`src/rtl/prog_fetch_pkg.sv`:
```
// Shared definitions for the program-ROM fetch sequencer and the decoder.
// Latency: n/a (types, constants and a pure helper function).
// Backpressure: n/a.
package prog_fetch_pkg;

    typedef enum logic [2:0] {
        S_IDLE,
        S_LOAD,
        S_FETCH,
        S_CHK,
        S_FETCH2,
        S_CHK2,
        S_VALID
    } state_t;

    // LDS/STS and JMP/CALL carry a second 16-bit word (address or target).
    localparam logic [15:0] LDS_STS_MASK   = 16'hFC0F;
    localparam logic [15:0] LDS_STS_MATCH  = 16'h9000;
    localparam logic [15:0] JMP_CALL_MASK  = 16'hFE0C;
    localparam logic [15:0] JMP_CALL_MATCH = 16'h940C;

    localparam int unsigned DEF_RESET_PC = 0;

    function automatic logic is_two_word(input logic [15:0] w);
        return ((w & LDS_STS_MASK) == LDS_STS_MATCH) ||
               ((w & JMP_CALL_MASK) == JMP_CALL_MATCH);
    endfunction

endpackage

```
`src/rtl/avr_two_word_detect.sv`:
```
// Flags 16-bit opcodes that are followed by a second instruction word.
// Latency: purely combinational.
// Backpressure: none.
// Ports: word (opcode in), is_two (high for LDS/STS/JMP/CALL).
module avr_two_word_detect
    import prog_fetch_pkg::*;
(
    input  logic [15:0] word,
    output logic        is_two
);

    assign is_two = is_two_word(word);

endmodule

```
`src/rtl/prog_fetch_ctrl.sv`:
```
// Program-ROM sequencer: byte-wise image load, then word fetch to the decoder.
// Latency: 2 cycles FETCH->instr_valid for one-word opcodes, 4 for two-word.
// Backpressure: instr/instr2 held in S_VALID until instr_ack; halt overrides.
// Ports: clk/clr_n; start/halt control; load_* byte stream in, load_ready out;
//        rom_* ROM read/write port; instr*/pc/busy to the decoder.
module prog_fetch_ctrl
    import prog_fetch_pkg::*;
#(
    parameter int              PC_W     = 14,
    parameter int              ADDR_W   = 15,   // byte address, PC_W+1
    parameter logic [PC_W-1:0] RESET_PC = PC_W'(DEF_RESET_PC)
) (
    input  logic              clk,
    input  logic              clr_n,
    input  logic              start,
    input  logic              halt,
    input  logic              load_start,
    input  logic              load_valid,
    input  logic [7:0]        load_data,
    input  logic              load_done,
    output logic              load_ready,
    input  logic              instr_ack,
    input  logic              pc_load,
    input  logic [PC_W-1:0]   pc_load_val,
    input  logic [7:0]        rom_qa,
    input  logic [7:0]        rom_qb,
    output logic [ADDR_W-1:0] rom_addr_a,
    output logic [ADDR_W-1:0] rom_addr_b,
    output logic              rom_en_reg,
    output logic              rom_clr_reg_n,
    output logic              rom_we,
    output logic [ADDR_W-1:0] rom_write_addr,
    output logic [7:0]        rom_data,
    output logic [15:0]       instr,
    output logic [15:0]       instr2,
    output logic              instr_two,
    output logic              instr_valid,
    output logic [PC_W-1:0]   pc,
    output logic              busy
);

    state_t            state, state_nxt;
    logic [PC_W-1:0]   pc_nxt;
    logic [ADDR_W-1:0] wcnt, wcnt_nxt;
    logic [15:0]       instr_nxt, instr2_nxt;
    logic              instr_two_nxt;
    logic [15:0]       rom_word;
    logic              rom_two;

    // Port A reads the high byte, port B the low byte of the same word.
    assign rom_word = {rom_qa, rom_qb};

    avr_two_word_detect u_two_word_detect (
        .word   (rom_word),
        .is_two (rom_two)
    );

    always_ff @(posedge clk or negedge clr_n) begin
        if (!clr_n) begin
            state     <= S_IDLE;
            pc        <= RESET_PC;
            wcnt      <= '0;
            instr     <= '0;
            instr2    <= '0;
            instr_two <= 1'b0;
        end else begin
            state     <= state_nxt;
            pc        <= pc_nxt;
            wcnt      <= wcnt_nxt;
            instr     <= instr_nxt;
            instr2    <= instr2_nxt;
            instr_two <= instr_two_nxt;
        end
    end

    always_comb begin
        state_nxt     = state;
        pc_nxt        = pc;
        wcnt_nxt      = wcnt;
        instr_nxt     = instr;
        instr2_nxt    = instr2;
        instr_two_nxt = instr_two;

        // halt wins over everything outside a load, freezing pc and the
        // instruction registers where they are.
        if (halt && state != S_LOAD) begin
            state_nxt = S_IDLE;
        end else begin
            case (state)
                S_IDLE: begin
                    if (load_start) begin
                        state_nxt = S_LOAD;
                        wcnt_nxt  = '0;
                    end else if (start) begin
                        state_nxt = S_FETCH;
                        pc_nxt    = RESET_PC;
                    end
                end
                S_LOAD: begin
                    // The counter wraps naturally at the top of the byte space.
                    if (load_valid) wcnt_nxt = wcnt + ADDR_W'(1);
                    if (load_done)  state_nxt = S_IDLE;
                end
                S_FETCH:  state_nxt = S_CHK;
                S_CHK: begin
                    instr_nxt = rom_word;
                    pc_nxt    = pc + PC_W'(1);
                    if (rom_two) begin
                        state_nxt = S_FETCH2;
                    end else begin
                        instr2_nxt    = '0;
                        instr_two_nxt = 1'b0;
                        state_nxt     = S_VALID;
                    end
                end
                S_FETCH2: state_nxt = S_CHK2;
                S_CHK2: begin
                    instr2_nxt    = rom_word;
                    instr_two_nxt = 1'b1;
                    pc_nxt        = pc + PC_W'(1);
                    state_nxt     = S_VALID;
                end
                S_VALID: begin
                    if (instr_ack) begin
                        if (pc_load) pc_nxt = pc_load_val;
                        state_nxt = S_FETCH;
                    end
                end
                default: state_nxt = S_IDLE;
            endcase
        end
    end

    assign load_ready     = (state == S_LOAD);
    assign rom_we         = load_ready & load_valid;
    assign rom_write_addr = wcnt;
    assign rom_data       = load_data;

    assign rom_addr_a     = {pc, 1'b1};
    assign rom_addr_b     = {pc, 1'b0};
    assign rom_en_reg     = (state == S_FETCH) || (state == S_FETCH2);
    // Gated with clr_n so the ROM register clears the moment reset asserts.
    assign rom_clr_reg_n  = clr_n & ~((state == S_IDLE) || (state == S_LOAD));

    assign instr_valid    = (state == S_VALID);
    assign busy           = (state != S_IDLE);

endmodule

```
`config.mk`:
```
export PLATFORM = ihp-sg13g2
export DESIGN_NAME = prog_fetch_ctrl
export DESIGN_NICKNAME = d
export VERILOG_FILES = /design/src/rtl/prog_fetch_pkg.sv /design/src/rtl/avr_two_word_detect.sv /design/src/rtl/prog_fetch_ctrl.sv
export SDC_FILE = /design/constraint.sdc
export NUM_CORES = 1
export LEC_CHECK = 0
export ABC_AREA = 1
export BUFFER_PORTS_ARGS = -buffer_cell sg13g2_buf_4
export CELL_PAD_IN_SITES_DETAIL_PLACEMENT = 1
export CELL_PAD_IN_SITES_GLOBAL_PLACEMENT = 2
export CORE_MARGIN = 20
export CORE_UTILIZATION = 31
export CTS_CLUSTER_DIAMETER = 40
export DETAILED_ROUTE_END_ITERATION = 6
export PLACE_DENSITY_LB_ADDON = 0.05
export SLEW_MARGIN = 15
export SYNTH_ARGS = -nofsm -noshare
export SYNTH_HDL_FRONTEND = slang
export SYNTH_HIERARCHICAL = 1
export SYNTH_SLANG_ARGS = --single-unit
```
`constraint.sdc`:
```
create_clock -name clk -period 2.6 [get_ports clk]
set_input_delay 0.52 -clock clk [delete_from_list [all_inputs] [get_ports clk]]
set_output_delay 0.52 -clock clk [all_outputs]
set_load 0.01 [all_outputs]
```
# Word level (Yosys, flattened, before mapping)
# Cells that the tools add are included.
[word_totals] ff_bits=65 in_bits=47 output_inout_bits=106 elab_cells=65
[op_classes] n_addsub=2 eq_ne=19 muxes=19 bitwise=4 reduce_logical=15
[ops] cell="two-way mux 14 bit" count=4
[ops] cell="one-hot mux 14 bit (3 select lines)" count=1
[ops] cell="one-hot mux 16 bit (2 select lines)" count=1
[ops] cell="two-way mux 15 bit" count=2
[ops] cell="one-hot mux 15 bit (2 select lines)" count=1
[ops] cell="one-hot mux 3 bit (7 select lines)" count=1
[ops] cell="two-way mux 16 bit" count=1
[ops] cell="adder 15 x 1 -> 15 bit, second input constant" count=1
[ops] cell="two-way mux 3 bit" count=5
[ops] cell="adder 14 x 1 -> 14 bit, second input constant" count=1
[ops] cell="inequality test 2 bit, second input constant" count=7
[ops] cell="== test 10 bit, second input constant" count=1
[ops] cell="== test 3 bit, second input constant" count=3
[ops] cell="== test 9 bit, second input constant" count=1
[ops] cell="== test 3 x 2 -> 1 bit, second input constant" count=2
[ops] cell="inequality test 3 x 2 -> 1 bit, second input constant" count=2
[ops] cell="AND reduction 3 bit" count=2
[ops] cell="AND reduction 6 bit" count=1
[ops] cell="nonzero test 3 bit" count=2
[ops] cell="inequality test 4 bit, second input constant" count=1
[ops] cell="AND reduction 4 bit" count=1
[ops] cell="nonzero test 2 bit" count=2
[ops] cell="== test 3 x 1 -> 1 bit, second input constant" count=1
[ops] cell="zero test 3 bit" count=1
[ops] cell="10 further kinds" count=14

# Longest topological paths before layout
# Gate-level depths: netlist of run 1.
[depth] depth_word=5 ltp_mapped=13 mapped_depth_nobuf=13

# By module
# Netlist of run 1, hierarchy kept.
[by_module_without_submodules] module="prog_fetch_ctrl" n_inst=1 cells_per_inst=410 area_each_um2=5930.8 seq_area_each_um2=3184.3
[by_module_without_submodules] module="avr_two_word_detect" n_inst=1 cells_per_inst=13 area_each_um2=107.0 seq_area_each_um2=0.0

# Least setup slack after synthesis of run 1
# OpenSTA, ideal clock, no wires.
[synth_timing] path_type="input to register" startpoint="input port load_valid" endpoint="register wcnt[10] (netlist: rom_write_addr[10])" setup_ns=0.131 arrival_time_ns=1.263 t_required_ns=2.469 setup_slack_ns=1.206 cell_stages=11 path_buffers=0 cell_sequence="nand2_2 -> o21ai_1 -> nand2_2 -> nor2b_2 -> and2_1 -> nand2_1 -> inv_2 -> nand2_2 -> nor3_2 -> nor2_1 -> nor3_1"
[synth_between] elab_chain_len=2
[synth_rtl] item="from (decl)" line="prog_fetch_ctrl.sv:18" text="input logic load_valid,"
[synth_rtl] item="inequality test 2 bit (no source line)"
[synth_rtl] item="AND reduction 4 bit (no source line)"
[synth_rtl] item="to (signal assigned)" line="prog_fetch_ctrl.sv:69" text="wcnt <= wcnt_nxt;"
[synth_rtl] item="to (decl)" line="prog_fetch_ctrl.sv:44" text="logic [ADDR_W-1:0] wcnt, wcnt_nxt;"
# Every way passes these cells.
# A chain may end at the register's enable or synchronous reset.

# Worst setup path in the final report of run 1
[layout_timing] startpoint="register state[2]" endpoint="register pc[0]"
[layout_between] elab_chain_len=4 elab_cells_between_ends=15 classes_between="eq/ne (8); mux (1); bitwise (1); reduce/logical (5)"
[layout_rtl] item="from (decl)" line="prog_fetch_ctrl.sv:42" text="state_t state, state_nxt;"
[layout_rtl] item="from (signal assigned)" line="prog_fetch_ctrl.sv:67" text="state <= state_nxt;"
[layout_rtl] item="== test 3 x 2 -> 1 bit, or another cell as far along" line="prog_fetch_ctrl.sv:89" text="case (state)"
[layout_rtl] item="OR reduction 2 bit (no source line) or logical AND 1 bit (tied branches)"
[layout_rtl] item="nonzero test 3 bit (no source line) or NOT 1 bit (tied branches)"
[layout_rtl] item="AND reduction 6 bit (no source line)"
[layout_rtl] item="to (signal assigned)" line="prog_fetch_ctrl.sv:68" text="pc <= pc_nxt;"
[layout_rtl] item="to (decl)" line="prog_fetch_ctrl.sv:38" text="output logic [PC_W-1:0] pc,"
# Parallel ways exist; a longest one is shown, timed or not.

==> flow_metrics.env, run 1 <==
export IMPL_p_per_area_nw_per_um2=581
export IMPL_final_cell_count_no_fill=565
export IMPL_finish_net_count=599
export IMPL_via_count_of_the_first_global_routing_pass=3428
export IMPL_sequential_cell_area_um2=3180
export IMPL_cts_root_buffer_cell="sg13g2_buf_8"
export IMPL_synth_compound_area_frac=0.120
export IMPL_drt_first_pass_iters=4
export IMPL_final_layout_size_suffix_gt1_frac=0.296
export IMPL_fin_crit_ns=1.92
export IMPL_die_height_um=180
export IMPL_setup_worst_path_start_class="flip-flop"
export IMPL_vias=3052
export IMPL_wl_per_cell_um=27.8
export IMPL_dpl_hpwl_mm=13.1
export IMPL_cts_setup_buffers=0
export IMPL_critical_path_reg2reg_startpoint="state[2]"
export IMPL_ordered_cell_list_for_the_critical_path="inv_1 > nor2_1 > nand2_1 > inv_1 > nor2_2 > inv_1 > nor2b_1 > nand2_1 > nand2_2 > buf_1 > buf_1 > nand2_1 > o21ai_1"
export IMPL_wl_metal2_mm=8.31
export IMPL_timing_fmax_mhz=521
export IMPL_flop_and_latch_count_out_of_synthesis=65
export IMPL_synthesized_area_fraction_occupied_by_and_or_nand_nor_cells=0.236
export IMPL_cellLeakagePower_nw=662
export IMPL_cts_hold_buffers_added=0
export IMPL_worst_path_largest_cell_delay_ns=0.29
export IMPL_synth_comb_area_leader="simple AND/OR/NAND/NOR gates"
export IMPL_postRouteAntennaNets=0
export IMPL_cap_viol_max_count=0
export IMPL_critical_path_buffer_and_inverter_count=5
export IMPL_track_usage=0.0665
export IMPL_seq_area_frac_synth=0.527
export IMPL_critical_path_top_delay_family="simple AND/OR/NAND/NOR gates"
export IMPL_finClkSkew_ns=0.00301
export IMPL_antenna_found_initial=0
export IMPL_critical_path_class="reg2reg"
export IMPL_violated_checks="fanout limit"
export IMPL_yosys_top_cells_area="sg13g2_dfrbpq_1, sg13g2_nand2_1, sg13g2_o21ai_1"
export IMPL_grt_start_max_net_pins=17
export IMPL_yosys_warnings=4
export IMPL_layout_worst_path_cycle_share=0.738
export IMPL_synth_area_mux_share=0
export IMPL_place_inst=533
export IMPL_grt_first_pass_wirelength_mm=23.6
export IMPL_synth_cell_types=26
export IMPL_cts_resized=0
export IMPL_average_cell_area_after_synthesis_um2=14.3
export IMPL_antenna_diode_count=0
export IMPL_n_fill_cell=1319
export IMPL_required_ns=2.76
export IMPL_cp_startpoint="state[2]"
export IMPL_clock_tree_htree_level_count=4
export IMPL_drc=0
export IMPL_setup_tns_ns=0
export IMPL_grt_setup_unrepaired="no"
export IMPL_detailroute_wirelength_metal3_mm=7.33
export IMPL_synth_top_area_cell="sg13g2_dfrbpq_1"
export IMPL_coreArea_um2=18900
export IMPL_dr_wl_metal4_um=73
export IMPL_r2r_worst_path_cells=13
export IMPL_holdCritPathClass="reg2reg"
export IMPL_cp_num_cells=13
export IMPL_final_hold_violation_count=0
export IMPL_critical_path_max_fanout=8
export IMPL_timing_worst_slew_pin_value_ns=0.310
export IMPL_place_port_buffers=134
export IMPL_number_of_rows_created_at_floorplan=36
export IMPL_ys_dominant_reg_cell="sg13g2_dfrbpq_1"
export IMPL_max_clock_path_buffers=2
export IMPL_critical_path_arrival_ns=2.08
export IMPL_numCtsBuffers=17
export IMPL_area_growth_syn_to_layout_pct=43.0
export IMPL_die_w_um=180
export IMPL_die_area_um2=32200
export IMPL_clk_insertion_delay_late_ns=0.29
export IMPL_max_fanout_violation_count=1
export IMPL_critical_path_slowest_cell="sg13g2_nor2b_1"
export IMPL_timing_final_max_slew_violations=0
export IMPL_synthCells=423
export IMPL_slew_limit_headroom=0.877
export IMPL_wirelength_mm=15.7
export IMPL_clock_sinks=65
export IMPL_timing_final_setup_violations=0
export IMPL_detail_route_iter0_violations=100
export IMPL_start_util=0.319
export IMPL_r2r_setup_slack_ns=0.68
export IMPL_gp_congestion=0.542
export IMPL_clock_tree_from_tritoncts="built"
export IMPL_synth_net_count=470
export IMPL_grt_overflow_total=0
export IMPL_io_pins=153
export IMPL_total_standard_cell_area_after_synthesis_um2=6040
export IMPL_floorplan_tapcells=0
export IMPL_peakVddDrop_v=0.00715
export IMPL_crit_reg2reg_capture="pc[0]"
export IMPL_worstSetupEndpoint="pc[0]"
export IMPL_multi_input_area_um2=2160
export IMPL_routed_via_density=5.40
export IMPL_clk_pin_slew_worst_paths_ns=0.03
export IMPL_cp_end_kind="flip-flop"
export IMPL_status="complete, but fails checks"
export IMPL_synth_xor_xnor_area_share=0.00240
export IMPL_synth_largest_type_area_fraction=0.527
-- cell families after synthesis --
kind of cell,after synthesis
DFF,65
AOI/OAI and AO/OA,77
and+or+nand+nor,171
other,2
xor gates and xnor gates,1
buffers and inverters,107
-- cell type report --
| type | count | area share |
|---|---|---|
| multi-input combinational | 249 | 0.250 |
| sequential | 65 | 0.369 |
| timing repair buffer | 157 | 0.245 |
| clock buffer | 17 | 0.0868 |
| clock inverter | 15 | 0.00945 |
| tie | 2 | 0.00168 |
| inverter | 60 | 0.0384 |
-- worst min path at each step --
stage / from / endpoint / slack (ns) / cells past startpoint
after CTS: instr[1] / instr[1] / 0.30 / 2
after detailed placement: instr[1] / instr[1] / 0.29 / 2
after global routing: instr2[11] / instr2[11] / 0.30 / 2
final: instr[1] / instr[1] / 0.29 / 2
after global placement: instr2[11] / instr2[11] / 0.28 / 2
after floorplan: instr_two / instr_two / 0.29 / 2
-- layout by cell type, fill, tap and decap left out, types with 2 or more instances in the layout --
master           Yosys  final
sg13g2_nand2_2       4      4
sg13g2_inv_1        57     72
sg13g2_nor2_2        2      2
sg13g2_nand2_1      75     75
sg13g2_nand2b_1      4      4
sg13g2_nor2b_1       6      6
sg13g2_nand4_1       2      2
sg13g2_nor2b_2       2      2
sg13g2_inv_2         3      3
sg13g2_nor3_2        5      5
sg13g2_nor3_1       15     15
sg13g2_o21ai_1      43     43
sg13g2_a21oi_1      20     20
sg13g2_buf_16        0     16
sg13g2_buf_4         0    134
sg13g2_a22oi_1      13     13
sg13g2_buf_1        45     23
sg13g2_nor2_1       31     31
sg13g2_dfrbpq_1     65     65
sg13g2_nand3_1      22     22
-- worst register-to-register path, stage by stage, from the launching register on --
cell and delay (ns):
sg13g2_dfrbpq_1 0.22, sg13g2_inv_1 0.09, sg13g2_nor2_1 0.08, sg13g2_nand2_1 0.06
sg13g2_inv_1 0.06, sg13g2_nor2_2 0.10, sg13g2_inv_1 0.15, sg13g2_nor2b_1 0.29
sg13g2_nand2_1 0.15, sg13g2_nand2_2 0.09, sg13g2_buf_1 0.16, sg13g2_buf_1 0.21
sg13g2_nand2_1 0.08, sg13g2_o21ai_1 0.05
-- sequential cells by signal, indices dropped and copies added (netlist names) --
register and count:
instr2 16, instr_two 1, rom_write_addr 15, pc 14
state 3, instr 16
-- report_power, final --
group,internal (W),switching [W]
Sequential,0.00189,0.000219
Clock,0.000936,0.000386
Combinational,0.000798,0.000782
Total,0.00363,0.00139
-- layer usage --
| layer | vias to the layer above | share of wire | global-route usage |
|---|---|---|---|
| Metal3 | 16 | 0.47 | 0.110 |
| Metal4 | 0 | 0.0046 | 0.000568 |
| Metal5 | - | 0 | 0 |
| Metal2 | 1394 | 0.53 | 0.161 |
| Metal1 | 1642 | - | - |
-- cell usage after synthesis, types with 3 or more instances --
| master | count |
|---|---|
| sg13g2_a21oi_1 | 20 |
| sg13g2_a22oi_1 | 13 |
| sg13g2_buf_1 | 45 |
| sg13g2_dfrbpq_1 | 65 |
| sg13g2_inv_1 | 57 |
| sg13g2_inv_2 | 3 |
| sg13g2_nand2_1 | 75 |
| sg13g2_nand2_2 | 4 |
| sg13g2_nand2b_1 | 4 |
| sg13g2_nand3_1 | 22 |
| sg13g2_nor2_1 | 31 |
| sg13g2_nor2b_1 | 6 |
| sg13g2_nor3_1 | 15 |
| sg13g2_nor3_2 | 5 |
| sg13g2_o21ai_1 | 43 |
-- stage by stage --
stage,instance area (um^2),hold WS (ns),util,worst slack (ns),power (W)
after floorplan,6040,0.292,-,1.21,0.00280
final,8640,0.291,0.456,0.680,0.00501
after global placement,7810,0.280,0.412,0.650,0.00373
after global routing,8640,0.304,0.456,0.385,0.00531
after CTS,8640,0.295,0.456,0.626,0.00510
after detailed placement,7810,0.287,0.412,0.637,0.00376
No activity file was read; power rests on OpenSTA's default activity.
==> run 2: changes to the inputs <==
--- a/config.mk
+++ b/config.mk
@@ -5,12 +5,12 @@
 export SDC_FILE = /design/constraint.sdc
 export NUM_CORES = 1
 export LEC_CHECK = 0
-export ABC_AREA = 1
+export ABC_AREA = 0
 export BUFFER_PORTS_ARGS = -buffer_cell sg13g2_buf_4
 export CELL_PAD_IN_SITES_DETAIL_PLACEMENT = 1
 export CELL_PAD_IN_SITES_GLOBAL_PLACEMENT = 2
 export CORE_MARGIN = 20
-export CORE_UTILIZATION = 31
+export CORE_UTILIZATION = 28
 export CTS_CLUSTER_DIAMETER = 40
 export DETAILED_ROUTE_END_ITERATION = 6
 export PLACE_DENSITY_LB_ADDON = 0.05
==> constraint.sdc (replaced) <==
create_clock -name clk -period 1.6 [get_ports clk]
set_input_delay 0.32 -clock clk [delete_from_list [all_inputs] [get_ports clk]]
set_output_delay 0.32 -clock clk [all_outputs]
set_load 0.01 [all_outputs]
==> run 2 against run 1 <==
Net effect: the run still ends with fanout limit unresolved; final area grew 2.1%; critical endpoint is now rom_we; sequential share of layout area shrank 0.76 points; critical path depth shrank 8; hold slack lost 0.10 ns; highest routed layer unchanged; clock skew grew 0.0065 ns; largest cell class unchanged; critical path type is now reg2out; synthesized area grew 4.6%.
==> flow_metrics.env, run 2 <==
export IMPL_status="complete, but fails checks"
export IMPL_violated_checks="fanout limit"
export IMPL_cap_viol_max_count=0
export IMPL_die_area_um2=36200
export IMPL_area_growth_syn_to_layout_pct=39.7
export IMPL_synth_area_mux_share=0.0460
export IMPL_timing_final_max_slew_violations=0
export IMPL_wirelength_mm=16.7
export IMPL_ordered_cell_list_for_the_critical_path="nor2_2 > nand2_2 > inv_1 > and2_1 > buf_4"
export IMPL_vias=2987
export IMPL_routed_via_density=5.69
export IMPL_grt_setup_unrepaired="no"
export IMPL_numCtsBuffers=17
export IMPL_die_height_um=190
export IMPL_track_usage=0.0634
export IMPL_synth_compound_area_frac=0.137
export IMPL_flop_and_latch_count_out_of_synthesis=65
export IMPL_start_util=0.286
export IMPL_dpl_hpwl_mm=13.3
export IMPL_synthesized_area_fraction_occupied_by_and_or_nand_nor_cells=0.163
export IMPL_cts_resized=0
export IMPL_critical_path_class="reg2out"
export IMPL_synth_cell_types=33
export IMPL_postRouteAntennaNets=0
export IMPL_critical_path_max_fanout=7
export IMPL_cts_hold_buffers_added=0
export IMPL_seq_area_frac_synth=0.504
export IMPL_clock_tree_from_tritoncts="built"
export IMPL_synthCells=385
export IMPL_gp_congestion=0.536
export IMPL_clk_pin_slew_worst_paths_ns=0.03
export IMPL_yosysMostFrequentCell="sg13g2_dfrbpq_1"
export IMPL_holdCritPathClass="in2reg"
export IMPL_ys_dominant_reg_cell="sg13g2_dfrbpq_1"
export IMPL_cp_end_kind="output port"
export IMPL_drt_first_pass_iters=4
export IMPL_post_place_ws_ns=0.0947
export IMPL_critical_path_arrival_ns=1.10
export IMPL_peakVddDrop_v=0.0161
export IMPL_synth_net_count=432
export IMPL_max_clock_path_buffers=2
export IMPL_clock_sinks=65
export IMPL_layout_worst_path_cycle_share=0.886
export IMPL_clk_insertion_delay_late_ns=0.30
export IMPL_p_per_area_nw_per_um2=861
export IMPL_synth_largest_type_area_fraction=0.504
export IMPL_r2r_setup_slack_ns=0.22
export IMPL_synth_top_area_cell="sg13g2_dfrbpq_1"
export IMPL_worst_path_largest_cell_delay_ns=0.23
export IMPL_final_layout_size_suffix_gt1_frac=0.314
export IMPL_max_fanout_violation_count=1
export IMPL_place_port_buffers=134
export IMPL_antenna_diode_count=0
export IMPL_total_standard_cell_area_after_synthesis_um2=6310
export IMPL_synth_xor_xnor_area_share=0.0345
export IMPL_floorplan_tapcells=0
export IMPL_postLayoutCoreUtil=0.399
export IMPL_grt_start_max_net_pins=17
export IMPL_cellLeakagePower_nw=854
export IMPL_wl_per_cell_um=31.9
export IMPL_yosys_warnings=4
export IMPL_worst_slack_ns=0.182
export IMPL_setup_tns_ns=0
export IMPL_critical_path_slowest_cell="sg13g2_dfrbpq_1"
export IMPL_final_hold_violation_count=0
export IMPL_average_cell_area_after_synthesis_um2=16.4
export IMPL_grt_first_pass_wirelength_mm=25.5
export IMPL_yosys_top_cells_area="sg13g2_dfrbpq_1, sg13g2_a22oi_1, sg13g2_buf_1"
export IMPL_n_fill_cell=1530
export IMPL_final_cell_mix="sg13g2_buf_4, sg13g2_dfrbpq_1, sg13g2_inv_1"
export IMPL_setup_worst_path_start_class="flip-flop"
export IMPL_via_count_of_the_first_global_routing_pass=3422
export IMPL_synthTopCellsByCount="sg13g2_dfrbpq_1, sg13g2_buf_1, sg13g2_inv_1, sg13g2_nor2_1, sg13g2_a22oi_1"
export IMPL_clock_tree_htree_level_count=4
export IMPL_fin_crit_ns=1.42
export IMPL_synth_comb_area_leader="simple AND/OR/NAND/NOR gates"
export IMPL_timing_worst_slew_pin_value_ns=0.328
export IMPL_drc=0
export IMPL_required_ns=1.28
export IMPL_detail_route_iter0_violations=105
export IMPL_finClkSkew_ns=0.00954
export IMPL_timing_fmax_mhz=705
export IMPL_finish_net_count=559
export IMPL_io_pins=153
export IMPL_slew_limit_headroom=0.869
export IMPL_coreArea_um2=22100
export IMPL_cts_setup_buffers=0
export IMPL_timing_final_setup_violations=0
export IMPL_die_w_um=190
export IMPL_cts_root_buffer_cell="sg13g2_buf_8"
export IMPL_antenna_found_initial=0
export IMPL_grt_overflow_total=0
export IMPL_layout_commonest_cell="sg13g2_buf_4"
export IMPL_number_of_rows_created_at_floorplan=39
## run 2: metrics by stage
step,power [W],hold slack (ns),cell area (um^2),cells
after floorplan,0.00436,0.302,6310,385
after global placement,0.00550,0.293,7990,493
after detailed placement,0.00553,0.297,7990,493
after CTS,0.00773,0.176,8820,525
after global routing,0.00802,0.169,8820,525
final,0.00760,0.186,8820,525
## run 2: final timing paths
check	startpoint	end	cells after the start
setup / recovery	state[2]	rom_we	5
hold / removal	halt	state[1]	2
setup reg to reg	state[1]	pc[7]	6
hold reg to reg	instr2[3]	instr2[3]	2
max in group asynchronous	clr_n	state[2]	3
min in group asynchronous	clr_n	instr[6]	1
## run 2: logic make-up after synthesis
family	after synthesis
AND/OR/NAND/NOR	112
buffers and inverters	94
multiplexers	16
XOR/XNOR	15
flip-flops	65
AO/OA/AOI/OAI	81
other	2
## run 2: routing by layer
metal | wire (um) | vias to the layer above | global-route usage
Metal5 | 0 | - | 0
Metal4 | 62 | 0 | 0.000496
Metal3 | 7640 | 19 | 0.103
Metal2 | 9030 | 1372 | 0.156
Metal1 | - | 1596 | -
## run 2: critical path: cells and delay by family, from the launching register on
family,cells,cell delay (ns)
buffers and inverters,2,0.18
flip-flops,1,0.23
AND/OR/NAND/NOR,3,0.40
## run 2: layout make-up
type | count | area, um^2 | share of cell area
Tie cell | 2 | 14.5 | 0.00165
Inverter | 35 | 191 | 0.0216
Sequential cell | 65 | 3180 | 0.361
Clock inverter | 15 | 81.6 | 0.00926
Timing Repair Buffer | 167 | 2200 | 0.249
Multi-Input combinational cell | 224 | 2400 | 0.272
Clock buffer | 17 | 749 | 0.0850
## run 2: report_power, final
group          internal, W  switching [W]
Combinational      0.00119        0.00107
Clock              0.00152       0.000637
Sequential         0.00288       0.000306
